[src/rtl/wm8731_i2c_responder_if.sv]
// wm8731_i2c_responder_if: I2C pad bundle (iic_sclk, iic_sdata_i from master; iic_sdata_oe open-drain pull-down from responder)
interface wm8731_i2c_responder_if;
  logic iic_sclk;
  logic iic_sdata_i;
  logic iic_sdata_oe;
  modport master (output iic_sclk, output iic_sdata_i, input iic_sdata_oe);
  modport slave (input iic_sclk, input iic_sdata_i, output iic_sdata_oe);
endinterface

[src/rtl/wm8731_i2c_responder.sv]
// wm8731_i2c_responder: WM8731 I2C write responder; clk_50m/rst, iic pads, wr_valid/wr_addr/wr_data/wr_count commits, rd_addr->rd_data shadow read, sticky err_flag
module wm8731_i2c_responder #(
  parameter logic [6:0] DEV_ADDR = 7'h1A,
  parameter int FILT_LEN = 3
) (
  input  logic clk_50m,
  input  logic rst,
  wm8731_i2c_responder_if.slave iic,
  output logic wr_valid,
  output logic [6:0] wr_addr,
  output logic [8:0] wr_data,
  input  logic [3:0] rd_addr,
  output logic [8:0] rd_data,
  output logic [7:0] wr_count,
  output logic err_flag
);
  typedef enum logic [2:0] {IDLE, DEV, DEV_ACK, REG, REG_ACK, DATA, DATA_ACK, IGNORE} state_t;
  localparam logic [8:0] DFLT [16] = '{9'h097, 9'h097, 9'h079, 9'h079, 9'h00A, 9'h008, 9'h09F, 9'h00A,
                                      9'h000, 9'h000, 9'h000, 9'h000, 9'h000, 9'h000, 9'h000, 9'h000};
  logic [1:0] scl_s, sda_s;
  logic [FILT_LEN-1:0] scl_h, sda_h;
  logic scl_f, sda_f, scl_p, sda_p;
  logic scl_rise, scl_fall, start, stop;
  state_t state, state_n;
  logic [3:0] cnt, cnt_n;
  logic [7:0] sh, rb;
  logic oe, oe_n, err_set, commit, shift;
  logic [8:0] regs [16];
  logic [6:0] c_addr;
  logic [8:0] c_data;
  assign scl_rise = scl_f & ~scl_p;
  assign scl_fall = ~scl_f & scl_p;
  assign start = scl_f & scl_p & sda_p & ~sda_f;
  assign stop = scl_f & scl_p & ~sda_p & sda_f;
  assign c_addr = rb[7:1];
  assign c_data = {rb[0], sh};
  assign rd_data = regs[rd_addr];
  assign iic.iic_sdata_oe = oe;
  always_ff @(posedge clk_50m) begin
    if (rst) begin
      scl_s <= '1;
      sda_s <= '1;
      scl_h <= '1;
      sda_h <= '1;
      scl_f <= 1'b1;
      sda_f <= 1'b1;
      scl_p <= 1'b1;
      sda_p <= 1'b1;
    end else begin
      scl_s <= {scl_s[0], iic.iic_sclk};
      sda_s <= {sda_s[0], iic.iic_sdata_i};
      scl_h <= {scl_h[FILT_LEN-2:0], scl_s[1]};
      sda_h <= {sda_h[FILT_LEN-2:0], sda_s[1]};
      scl_f <= &scl_h ? 1'b1 : ~|scl_h ? 1'b0 : scl_f;
      sda_f <= &sda_h ? 1'b1 : ~|sda_h ? 1'b0 : sda_f;
      scl_p <= scl_f;
      sda_p <= sda_f;
    end
  end
  always_ff @(posedge clk_50m) state <= rst ? IDLE : state_n;
  always_comb begin
    state_n = state;
    cnt_n = cnt;
    oe_n = oe;
    err_set = 1'b0;
    commit = 1'b0;
    shift = 1'b0;
    if (start) begin
      state_n = DEV;
      cnt_n = '0;
      err_set = (state inside {DEV, REG, DATA} && cnt != 4'd0) || state inside {REG_ACK, DATA, DATA_ACK};
    end else if (stop) begin
      state_n = IDLE;
      err_set = !(state inside {IDLE, IGNORE});
    end else if (state inside {DEV, REG, DATA}) begin
      shift = scl_rise;
      cnt_n = scl_rise ? cnt + 4'd1 : cnt;
      if (scl_fall && cnt == 4'd8) begin
        state_n = state_t'(state + 3'd1);
        oe_n = state != DEV || sh == {DEV_ADDR, 1'b0};
        err_set = state == DEV && sh != {DEV_ADDR, 1'b0};
      end
    end else if (state inside {DEV_ACK, REG_ACK, DATA_ACK}) begin
      if (scl_fall) begin
        oe_n = 1'b0;
        cnt_n = '0;
        commit = state == DATA_ACK;
        state_n = state == REG_ACK ? DATA : (state == DEV_ACK && sh == {DEV_ADDR, 1'b0}) ? REG : IGNORE;
      end
    end else if (state == IGNORE) begin
      cnt_n = scl_rise ? (cnt == 4'd8 ? 4'd0 : cnt + 4'd1) : cnt;
      err_set = scl_fall && cnt == 4'd8;
    end
  end
  always_ff @(posedge clk_50m) begin
    if (rst) begin
      cnt <= '0;
      oe <= 1'b0;
      sh <= '0;
      rb <= '0;
      wr_valid <= 1'b0;
      wr_addr <= '0;
      wr_data <= '0;
      wr_count <= '0;
      err_flag <= 1'b0;
    end else begin
      cnt <= cnt_n;
      oe <= oe_n;
      if (shift) sh <= {sh[6:0], sda_f};
      if (state == REG_ACK) rb <= sh;
      wr_valid <= commit;
      if (commit) begin
        wr_addr <= c_addr;
        wr_data <= c_data;
        wr_count <= wr_count + 8'd1;
      end
      err_flag <= err_flag | err_set | (commit && c_addr > 7'd9 && c_addr != 7'd15);
    end
  end
  always_ff @(posedge clk_50m) begin
    for (int i = 0; i < 16; i++)
      regs[i] <= (rst || (commit && c_addr == 7'd15)) ? DFLT[i] :
                 (commit && i < 10 && c_addr == 7'(i)) ? c_data : regs[i];
  end
endmodule
[src/flat_wrapper.sv]
// flat-port wrapper written by rule: the top's interface ports become plain ports
module wm8731_i2c_responder_flat 
#(
  parameter logic [6:0] DEV_ADDR = 7'h1A,
  parameter int FILT_LEN = 3
)
  (clk_50m, rst, wr_valid, wr_addr, wr_data, rd_addr, rd_data, wr_count, err_flag, iic_iic_sclk, iic_iic_sdata_i, iic_iic_sdata_oe);
  wm8731_i2c_responder_if iic_i ();
  input  logic clk_50m;
  input  logic rst;
  output logic wr_valid;
  output logic [6:0] wr_addr;
  output logic [8:0] wr_data;
  input  logic [3:0] rd_addr;
  output logic [8:0] rd_data;
  output logic [7:0] wr_count;
  output logic err_flag;
  input wire logic [$bits(iic_i.iic_sclk)-1:0] iic_iic_sclk;
  input wire logic [$bits(iic_i.iic_sdata_i)-1:0] iic_iic_sdata_i;
  output wire logic [$bits(iic_i.iic_sdata_oe)-1:0] iic_iic_sdata_oe;
  assign iic_i.iic_sclk = iic_iic_sclk;
  assign iic_i.iic_sdata_i = iic_iic_sdata_i;
  assign iic_iic_sdata_oe = iic_i.iic_sdata_oe;
  wm8731_i2c_responder #(.DEV_ADDR(DEV_ADDR), .FILT_LEN(FILT_LEN)) u_core (.clk_50m(clk_50m), .rst(rst), .iic(iic_i), .wr_valid(wr_valid), .wr_addr(wr_addr), .wr_data(wr_data), .rd_addr(rd_addr), .rd_data(rd_data), .wr_count(wr_count), .err_flag(err_flag));
endmodule
[config.mk]
export PLATFORM = ihp-sg13g2
export DESIGN_NAME = wm8731_i2c_responder_flat
export DESIGN_NICKNAME = d
export VERILOG_FILES = /design/src/rtl/wm8731_i2c_responder_if.sv /design/src/rtl/wm8731_i2c_responder.sv /design/src/flat_wrapper.sv
export SDC_FILE = /design/constraint.sdc
export NUM_CORES = 1
export LEC_CHECK = 0
export ABC_CLOCK_PERIOD_IN_PS = 1820
export BUFFER_PORTS_ARGS = -buffer_cell sg13g2_buf_1
export CAP_MARGIN = 5
export CORE_MARGIN = 24
export CORE_UTILIZATION = 39
export CTS_CLUSTER_SIZE = 4
export DETAILED_ROUTE_END_ITERATION = 12
export GPL_TIMING_DRIVEN = 1
export PLACE_DENSITY = 0.56
export SYNTH_ARGS = -nofsm -noshare
export SYNTH_HDL_FRONTEND = slang
export SYNTH_SLANG_ARGS = --single-unit
[constraint.sdc]
create_clock -name clk_50m -period 1.82 [get_ports clk_50m]
set_input_delay 0.091 -clock clk_50m [delete_from_list [all_inputs] [get_ports clk_50m]]
set_output_delay 0.091 -clock clk_50m [all_outputs]
set_load 0.01 [all_outputs]
==> flow_summary.ini, run 1 <==
[run_status]
status = complete, but fails checks
violations_in_the_final_reports = fanout limit

[timing]
final-setup-viol-count = 0
period_share = 0.8851
rsz_0062_raised_after_global_routing = false
timing.final.hold_violations = 0
clock_skew_ns = 0.01051
slew_headroom = 0.8287
drv_fanout = 1
clock.fmax_ghz = 0.6208
final-max-slew-violation-count = 0
shortest_period_the_worst_path_allows_ns = 1.611
timing_worst_slew_pin_value_ns = 0.4295
setup_tns_ns = 0

[route]
metal4_length_um = 186
detail_route.drc_violations = 0
first_iter_violations = 259
wirelength_um = 27300
detail-route-antenna-nets = 0
detailroute.wirelength.metal3_um = 12140
firstDrtPassIters = 4
dr.max_layer_used = Metal5
routed-via-count = 5881
route.detailed.vias_per_inst = 5.486
routedWlPerCell_um = 25.47
metal2Wirelength_um = 14960

[clocking]
ctsHtreeMaxLevel = 5
cts-root-buf = buf_8
clock_tree.buffer_depth = 3
clock_sinks = 154
cts_buffers = 49
cts.reportedPaths.clkPinSlew_ns = 0.03
clock_latency_ns = 0.37
cts-resized-gates = 0
cts_tree = done

[placed_design]
detailedPlacementHpwl_um = 20450
finalWeightedCongestion = 0.4866
port_buffers = 43
placement_cell_area_um2 = 15520

[logic_synthesis]
synthesis.yosys.warnings = 1
synth_cell_types = 35
synth.area.top_cells = dfrbpq_1, nand2_1, a21oi_1, mux4_1, mux2_1
synthesis.area_um2 = 14000
synth_top_cell_area_share = 0.5390
syn-instance-count = 797
netlist_top_cells_count = nand2_1, dfrbpq_1, a21oi_1
synth_most_common_cell = nand2_1
synth_seq_area_share = 0.5390
synth.ff_latch_count = 154
synth-main-ff-cell = dfrbpq_1
syn_avg_cell_area_um2 = 17.56
synth.largest_area_cell = dfrbpq_1

[setup_path]
crit_path_top_delay_cell = nor3_1
criticalPathCategory = reg -> reg
worst_ep_required_time_ns = 2.06
worst_setup_path_start_kind = flip-flop
critical_path.max_stage_delay_ns = 0.26
cpMostUsedCell = buf_1
critical_path_buf_inv_count = 4
worst-path-max-fanout = 8
crit_chain = buf_1, nand2_1, nor3_1, buf_1, buf_1, buf_1, nand2_1, a21oi_1
endpoint_kind = flip-flop
cpLargestDelayFamily = buffers and inverters
critical_path_arrival_ns = 1.85

[die]
die_area_um2 = 56380
tapcell.inserted = 0
die_h_um = 237.5
io_pins = 44
initial_core_util = 0.3996
coreArea_um2 = 35030
num_rows = 49
die_width_um = 237.5

[min_path]
worst_hold_path_type = in -> reg

[cells_and_area]
register_area_um2 = 7544
insertedDiodeCount = 0
area_added_between_synthesis_and_finish_pct = 22.20
fill_cells = 2045
layout.nets = 1076
multi_input_area_um2 = 5733
drive_gt1_frac = 0.07090
post_route_cell_area_um2 = 17110

[power_and_ir_drop]
leakage_power_uw = 1.206
pwr_density_cell_nw_per_um2 = 492.9
peakVddDrop_uv = 24290

[grt]
grt_pass1_vias = 6249
grt_start_max_net_pins = 17
globalRouteTotalUtil = 0.06713
grt-ovfl-total = 0
wire_length_of_the_first_global_routing_pass_um = 43080
number_of_antenna_violations_at_the_first_check_in_global_routing = 0

[flow_run]
maxCapViolCount = 0
worst min-delay path, delay by kind of cell:
family / cells / cell delay, ns
buffers and inverters: 2 / 0.40
and+or+nand+nor: 1 / 0.06
cell families (layout without fill, tap and decap cells):
kind of cell / after synthesis / after routing / synth area share
buffers and inverters: 83 / 205 / 0.05094
other: 1 / 154 / 0.0005185
DFF: 154 / 154 / 0.5390
xor gates and xnor gates: 9 / 9 / 0.009333
and+or+nand+nor: 356 / 356 / 0.2149
muxes: 51 / 51 / 0.09190
AOI/OAI and AO/OA: 143 / 143 / 0.09345
power breakdown:
group / internal [uW] / switching, uW
combinational: 77.7 / 121
sequential: 4460 / 3.38
clock: 2610 / 1160
cells in the final DEF (no fill, tap or decap), types with 2 or more instances in the layout:
master / instances
a21o_1: 2
a21oi_1: 100
a22oi_1: 2
and2_1: 20
and3_1: 2
buf_1: 126
buf_16: 16
buf_2: 9
buf_8: 36
dfrbpq_1: 154
dlygate4sd3_1: 3
inv_1: 14
mux2_1: 32
mux4_1: 18
nand2_1: 185
nand2b_1: 23
nand3_1: 29
nand4_1: 13
nor2_1: 22
nor2_2: 2
nor2b_1: 15
nor3_1: 15
nor3_2: 4
nor4_2: 5
o21ai_1: 39
or2_1: 14
or3_1: 2
tiehi: 154
xnor2_1: 3
xor2_1: 6
layout make-up:
cell class	count	area share
multi-input combinational	559	0.3352
inverter	8	0.002546
clock buffer	49	0.08793
tie	154	0.06534
sequential	154	0.4410
timing repair buffer	142	0.06608
clock inverter	6	0.001909
final timing paths:
path / start / end / slack (ns) / cells after the start
max reg2reg: u_core.state[1] / u_core.wr_addr[4] / 0.21 / 8
min: iic_iic_sdata_i / u_core.sda_s[0] / 0.25 / 3
min reg2reg: u_core.sda_s[0] / u_core.sda_s[1] / 0.28 / 1
max: u_core.state[1] / u_core.wr_addr[4] / 0.21 / 8
what timing repair did:
action,CTS,global route
setup buffers,0,0
hold buffers,3,0
endpoints found under the hold margin,4,0
flip-flops by register name, indices dropped and copies added (netlist names), 4 cells and up:
signal and flops:
u_core.wr_addr 7, u_core.rb 8, u_core.sh 8, u_core.regs 90, u_core.wr_count 8, u_core.cnt 4
u_core.wr_data 9
stage by stage:
stage	hold WS (ns)	setup slack [ns]	total power [uW]	cells	utilization
6_report	0.2468	0.2091	8432	1072	0.4883
3_3_place_gp	0.2533	0.2449	4688	1014	0.4431
3_5_place_dp	0.2576	0.2066	4688	1014	0.4431
5_1_grt	0.2348	0.005475	8660	1072	0.4883
2_1_floorplan	0.1962	0.5376	4633	950	-
4_1_cts	0.2247	0.1977	8474	1072	0.4883
routing by layer:
layer   track usage  vias up
Metal5            0        -
Metal4            0        8
Metal3       0.1100       37
Metal2       0.1642     2610
Metal1            -     3226
(Power assumes the default switching activity.)
==> run 2, diff against run 1 <==
- ABC_AREA: not set -> 1
==> flow_summary.ini, run 2 <==
[run_status]
status = complete, but fails checks
violations_in_the_final_reports = fanout limit

[setup_path]
ff2ff_path_depth = 12
cp_num_cells = 12
critical_path_buf_inv_count = 4
endpoint_kind = flip-flop
worst_ep_required_time_ns = 2.07
regToRegEndpoint = u_core.regs[1][4]
crit_chain = inv_4, nand2_2, nor2_2, nand2_2, nor2_2, a21oi_2, buf_1, buf_1, nand2_1, buf_1, nand2_1, o21ai_1
worst-path-max-fanout = 8
ff2ff_setup_slack_ns = 0.22
cpLargestDelayFamily = simple AND/OR/NAND/NOR gates
cpMostUsedCell = buf_1
criticalPathCategory = reg -> reg
critical_path.max_stage_delay_ns = 0.20
crit_path_top_delay_cell = dfrbpq_1
critical_path_arrival_ns = 1.85
start_of_the_worst_register_to_register_path = u_core.scl_f
worst_setup_path_start_kind = flip-flop

[clocking]
ctsHtreeMaxLevel = 5
cts_buffers = 49
clock_tree.buffer_depth = 3
cts.reportedPaths.clkPinSlew_ns = 0.03
cts-root-buf = buf_8
cts-resized-gates = 0
cts_tree = done
cts.hold.buffers_added = 2
clock_latency_ns = 0.38
postCtsSetupRepairBufs = 0
clock_sinks = 154

[placed_design]
finalWeightedCongestion = 0.4811
place_inst = 1136
placement_cell_area_um2 = 15250
detailedPlace.worstSlack_ns = 0.2401
port_buffers = 43
detailedPlacementHpwl_um = 21360

[min_path]
worst_hold_path_type = in -> reg
hold_depth = 3
holdPathEnd = u_core.wr_addr[1]
worst_hold_startpoint = rst

[cells_and_area]
max_flop_register = u_core.regs
reg_top3 = u_core.regs x90, u_core.wr_data x9
drive_gt1_frac = 0.07293
layout.nets = 1197
insertedDiodeCount = 0
layout_commonest_cell = nand2_1
post_route_cell_area_um2 = 16820
final_cell_mix = nand2_1, dfrbpq_1, tiehi, buf_1, o21ai_1
largest_reg_flops = 90
fill_cells = 2114
area_added_between_synthesis_and_finish_pct = 21.96
final-instance-count-excl-fill = 1193

[die]
die_area_um2 = 55710
die_h_um = 236.0
coreArea_um2 = 34760
io_pins = 44
die_width_um = 236.0
num_rows = 49
tapcell.inserted = 0
initial_core_util = 0.3966

[grt]
grt-ovfl-total = 0
grt_pass1_vias = 6561
number_of_antenna_violations_at_the_first_check_in_global_routing = 0
grt_start_max_net_pins = 17
globalRouteTotalUtil = 0.06915
wire_length_of_the_first_global_routing_pass_um = 43590

[timing]
setup_tns_ns = 0
timing_worst_slew_pin_value_ns = 0.3653
final-setup-viol-count = 0
clock.fmax_ghz = 0.6259
period_share = 0.8778
final-max-slew-violation-count = 0
fin_worst_setup_slack_ns = 0.2224
rsz_0062_raised_after_global_routing = false
clock_skew_ns = 0.01248
shortest_period_the_worst_path_allows_ns = 1.598
timing.final.hold_violations = 0
drv_fanout = 1
slew_headroom = 0.8543

[logic_synthesis]
synth_cell_types = 27
synth.area.top_cells = dfrbpq_1, nand2_1, o21ai_1, a21oi_1, inv_1
synthesis.yosys.warnings = 1
synthesis.area_um2 = 13790
synth_top_cell_area_share = 0.5472
netlist_top_cells_count = nand2_1, dfrbpq_1, o21ai_1
synth.largest_area_cell = dfrbpq_1
synth_most_common_cell = nand2_1
synth-main-ff-cell = dfrbpq_1
syn_avg_cell_area_um2 = 15.05
synth.ff_latch_count = 154
synth_seq_area_share = 0.5472
syn-instance-count = 916

[route]
firstDrtPassIters = 4
routed-via-count = 6290
metal2Wirelength_um = 14120
detailroute.wirelength.metal3_um = 13740
first_iter_violations = 292
route.detailed.vias_per_inst = 5.272
detail_route.drc_violations = 0
wirelength_um = 28040
metal4_length_um = 184
detail-route-antenna-nets = 0
routedWlPerCell_um = 23.50

[power_and_ir_drop]
peakVddDrop_uv = 12210
leakage_power_uw = 1.193
pwr_density_cell_nw_per_um2 = 516.3

[flow_run]
maxCapViolCount = 0
==> run 2: cell types whose count changed in the layout (fill, tap and decap cells not counted), sizes merged, moves of 10 or more <==
cell | before | now
mux2 | 33 | 0
mux4 | 18 | 0
nand2 | 185 | 282
and2 | 20 | 1
or2 | 14 | 1
a21oi | 100 | 87
buf | 188 | 154
nor2 | 24 | 41
nand2b | 24 | 34
o21ai | 39 | 101
nand3 | 29 | 40
nand4 | 13 | 1
inv | 14 | 100
==> run 2: layout make-up <==
class	instances	area, um2	area share
flip-flops and latches	154	7544	0.4486
multi-input cells	629	5269	0.3133
clock buffers	49	1504	0.08945
tie cells	154	1118	0.06647
repair buffers	107	811.0	0.04823
inverters	94	537.1	0.03194
clock inverters	6	32.66	0.001942
==> run 2: report_power, final <==
part           switching [uW]  internal, uW
logic                     213          77.8
clock network            1160          2610
registers                12.7          4610
==> run 2: tightest hold or removal path, delay by kind of cell <==
family / cells / cell delay (ns)
AO/OA/AOI/OAI: 1 / 0.06
buffers and inverters: 2 / 0.27
==> run 2: kinds of logic (layout without fill, tap and decap cells) <==
family,count (synthesis),count (layout),synth area share
AO/OA/AOI/OAI,188,188,0.1241
XOR/XNOR,1,1,0.001053
buffers and inverters,132,256,0.07014
flip-flops,154,154,0.5472
other,1,154,0.0005264
AND/OR/NAND/NOR,440,440,0.2570
==> run 2: through the flow <==
step	total power, uW	hold WS (ns)	util
global placement	4937	0.2480	0.4386
CTS	8728	0.09470	0.4837
floorplan	4853	0.1878	-
finish	8682	0.09153	0.4837
global route	8948	0.1255	0.4837
detailed placement	4938	0.2529	0.4386
==> run 2: how the worst max path moves through the flow <==
stage	start	endpoint	slack, ns
2_1_floorplan	u_core.state[1]	u_core.regs[2][3]	0.67
3_3_place_gp	u_core.rb[6]	u_core.regs[1][4]	0.30
3_5_place_dp	u_core.scl_f	u_core.regs[1][4]	0.24
4_1_cts	u_core.rb[6]	u_core.regs[1][4]	0.24
5_1_grt	u_core.rb[6]	u_core.regs[3][3]	0.09
6_report	u_core.scl_f	u_core.regs[1][4]	0.22
==> run 2: metal layers <==
metal	vias up	global-route usage	share of wire
Metal2	2777	0.1560	0.50
Metal1	3452	-	-
Metal3	61	0.1235	0.49
Metal5	-	0	0
Metal4	0	0	0.0066
==> run 3, diff against run 2 <==
==> constraint.sdc (replaced) <==
create_clock -name clk_50m -period 1.82 [get_ports clk_50m]
set_input_delay 0.273 -clock clk_50m [delete_from_list [all_inputs] [get_ports clk_50m]]
set_output_delay 0.273 -clock clk_50m [all_outputs]
set_load 0.01 [all_outputs]
==> flow_summary.ini, run 3 (synthesized netlist as in run 2, its figures left out) <==
[clocking]
cts-root-buf = buf_8
ctsHtreeMaxLevel = 5
cts-resized-gates = 0
clock_tree.buffer_depth = 3
clock_latency_ns = 0.37
postCtsSetupRepairBufs = 0
cts_tree = done
cts.hold.buffers_added = 0
clock_sinks = 154
cts.reportedPaths.clkPinSlew_ns = 0.03
cts_buffers = 49

[power_and_ir_drop]
power.share.clock = 0.434
pwr_density_cell_nw_per_um2 = 516.0
p_sw_frac = 0.1589
share_seq_of_total_power = 0.532
totalPowerFinal_uw = 8678
peakVddDrop_uv = 14220
leakage_power_uw = 1.192
comb_power_share = 0.033
internal-power_uw = 7298
power.net_switching_uw = 1379

[grt]
grt-ovfl-total = 0
grt_start_max_net_pins = 17
grt_pass1_vias = 6344
wire_length_of_the_first_global_routing_pass_um = 43020
globalRouteTotalUtil = 0.06858
number_of_antenna_violations_at_the_first_check_in_global_routing = 0

[cells_and_area]
final_cell_mix = nand2_1, dfrbpq_1, tiehi, o21ai_1, buf_1
layout.nets = 1194
layout_commonest_cell = nand2_1
max_flop_register = u_core.regs
drive_gt1_frac = 0.07899
largest_reg_flops = 90
insertedDiodeCount = 0
area_added_between_synthesis_and_finish_pct = 21.98
reg_top3 = u_core.regs x90, u_core.wr_data x9
final-instance-count-excl-fill = 1190

[timing]
final-setup-viol-count = 0
shortest_period_the_worst_path_allows_ns = 1.612
drv_fanout = 1
rsz_0062_raised_after_global_routing = false
clock_skew_ns = 0.009151
clock.fmax_ghz = 0.6203
timing.final.hold_violations = 0
slew_headroom = 0.8689
fin_worst_setup_slack_ns = 0.2078
final-max-slew-violation-count = 0
timing_worst_slew_pin_value_ns = 0.3288
fin_worst_hold_slack_ns = 0.06027
period_share = 0.8858
setup_tns_ns = 0

[placed_design]
detailedPlacementHpwl_um = 21480
place_inst = 1135
port_buffers = 43
detailedPlace.worstSlack_ns = 0.2352
finalWeightedCongestion = 0.4801

[route]
firstDrtPassIters = 5
route.detailed.vias_per_inst = 5.303
routedWlPerCell_um = 23.45
detail-route-antenna-nets = 0
first_iter_violations = 303
metal2Wirelength_um = 13420
routed-via-count = 6311
metal4_length_um = 582
detailroute.wirelength.metal3_um = 13880
wirelength_um = 27910
detail_route.drc_violations = 0

[setup_path]
worst_setup_path_start_kind = input port
worst-path-max-fanout = 8
criticalPathCategory = in -> out
endpoint_kind = output pin
worst_ep_required_time_ns = 1.55
critical_path_arrival_ns = 1.34

[run_status]
violations_in_the_final_reports = fanout limit
status = complete, but fails checks

[die]
io_pins = 44
die_area_um2 = 55710
num_rows = 49
coreArea_um2 = 34760
initial_core_util = 0.3966
tapcell.inserted = 0
die_h_um = 236.0
die_width_um = 236.0

[flow_run]
maxCapViolCount = 0

[min_path]
worst_hold_path_type = in -> reg
[run 3: cell types whose count changed in the layout (fill, tap and decap cells not counted)]
cell           previous run  this run
buf_1                   104        96
buf_2                     0         5
buf_8                    34        36
dlygate4sd3_1             2         0
[run 3: routing by layer]
metal,vias up,GRT usage,share of wire
Metal1,3430,-,-
Metal2,2777,0.1538,0.48
Metal3,102,0.1232,0.50
Metal4,2,0,0.021
Metal5,-,0,0.0010
[run 3: layout make-up]
cell class / count / area [um2]
multi-input cells: 629 / 5269
clock inverters: 6 / 32.66
flip-flops and latches: 154 / 7544
clock buffers: 49 / 1504
inverters: 94 / 537.1
repair buffers: 104 / 812.9
tie cells: 154 / 1118
fillers: 2105 / 17940
[run 3: metrics by stage]
stage | utilization | cell area (um2)
after floorplan | - | 14900
after global placement | 0.4396 | 15280
after detailed placement | 0.4396 | 15280
after CTS | 0.4838 | 16820
after global routing | 0.4838 | 16820
final | 0.4838 | 16820
[run 3: worst paths after layout]
check                        from           endpoint  slack (ns)  cells past startpoint
setup / recovery       rd_addr[2]         rd_data[5]        0.21                     11
hold / removal       iic_iic_sclk    u_core.scl_s[0]        0.06                      2
setup reg to reg     u_core.scl_f  u_core.regs[1][0]        0.25                     11
hold reg to reg   u_core.scl_s[0]    u_core.scl_s[1]        0.26                      1
[run 3: worst max-delay path: stages]
cell	delay [ns]
buf_1	0.10
inv_1	0.08
buf_8	0.09
buf_2	0.12
buf_1	0.18
a21oi_1	0.10
o21ai_1	0.05
nand3_1	0.09
nand3_1	0.07
nand2_1	0.08
buf_1	0.10
[run 3: power groups by stage]
stage / Clock (uW) / Combinational [uW] / Sequential, uW
after floorplan: 0 / 204 / 4650
after global placement: 0 / 286 / 4650
after detailed placement: 0 / 286 / 4660
after CTS: 3830 / 288 / 4620
after global routing: 3990 / 333 / 4620
final: 3770 / 290 / 4620
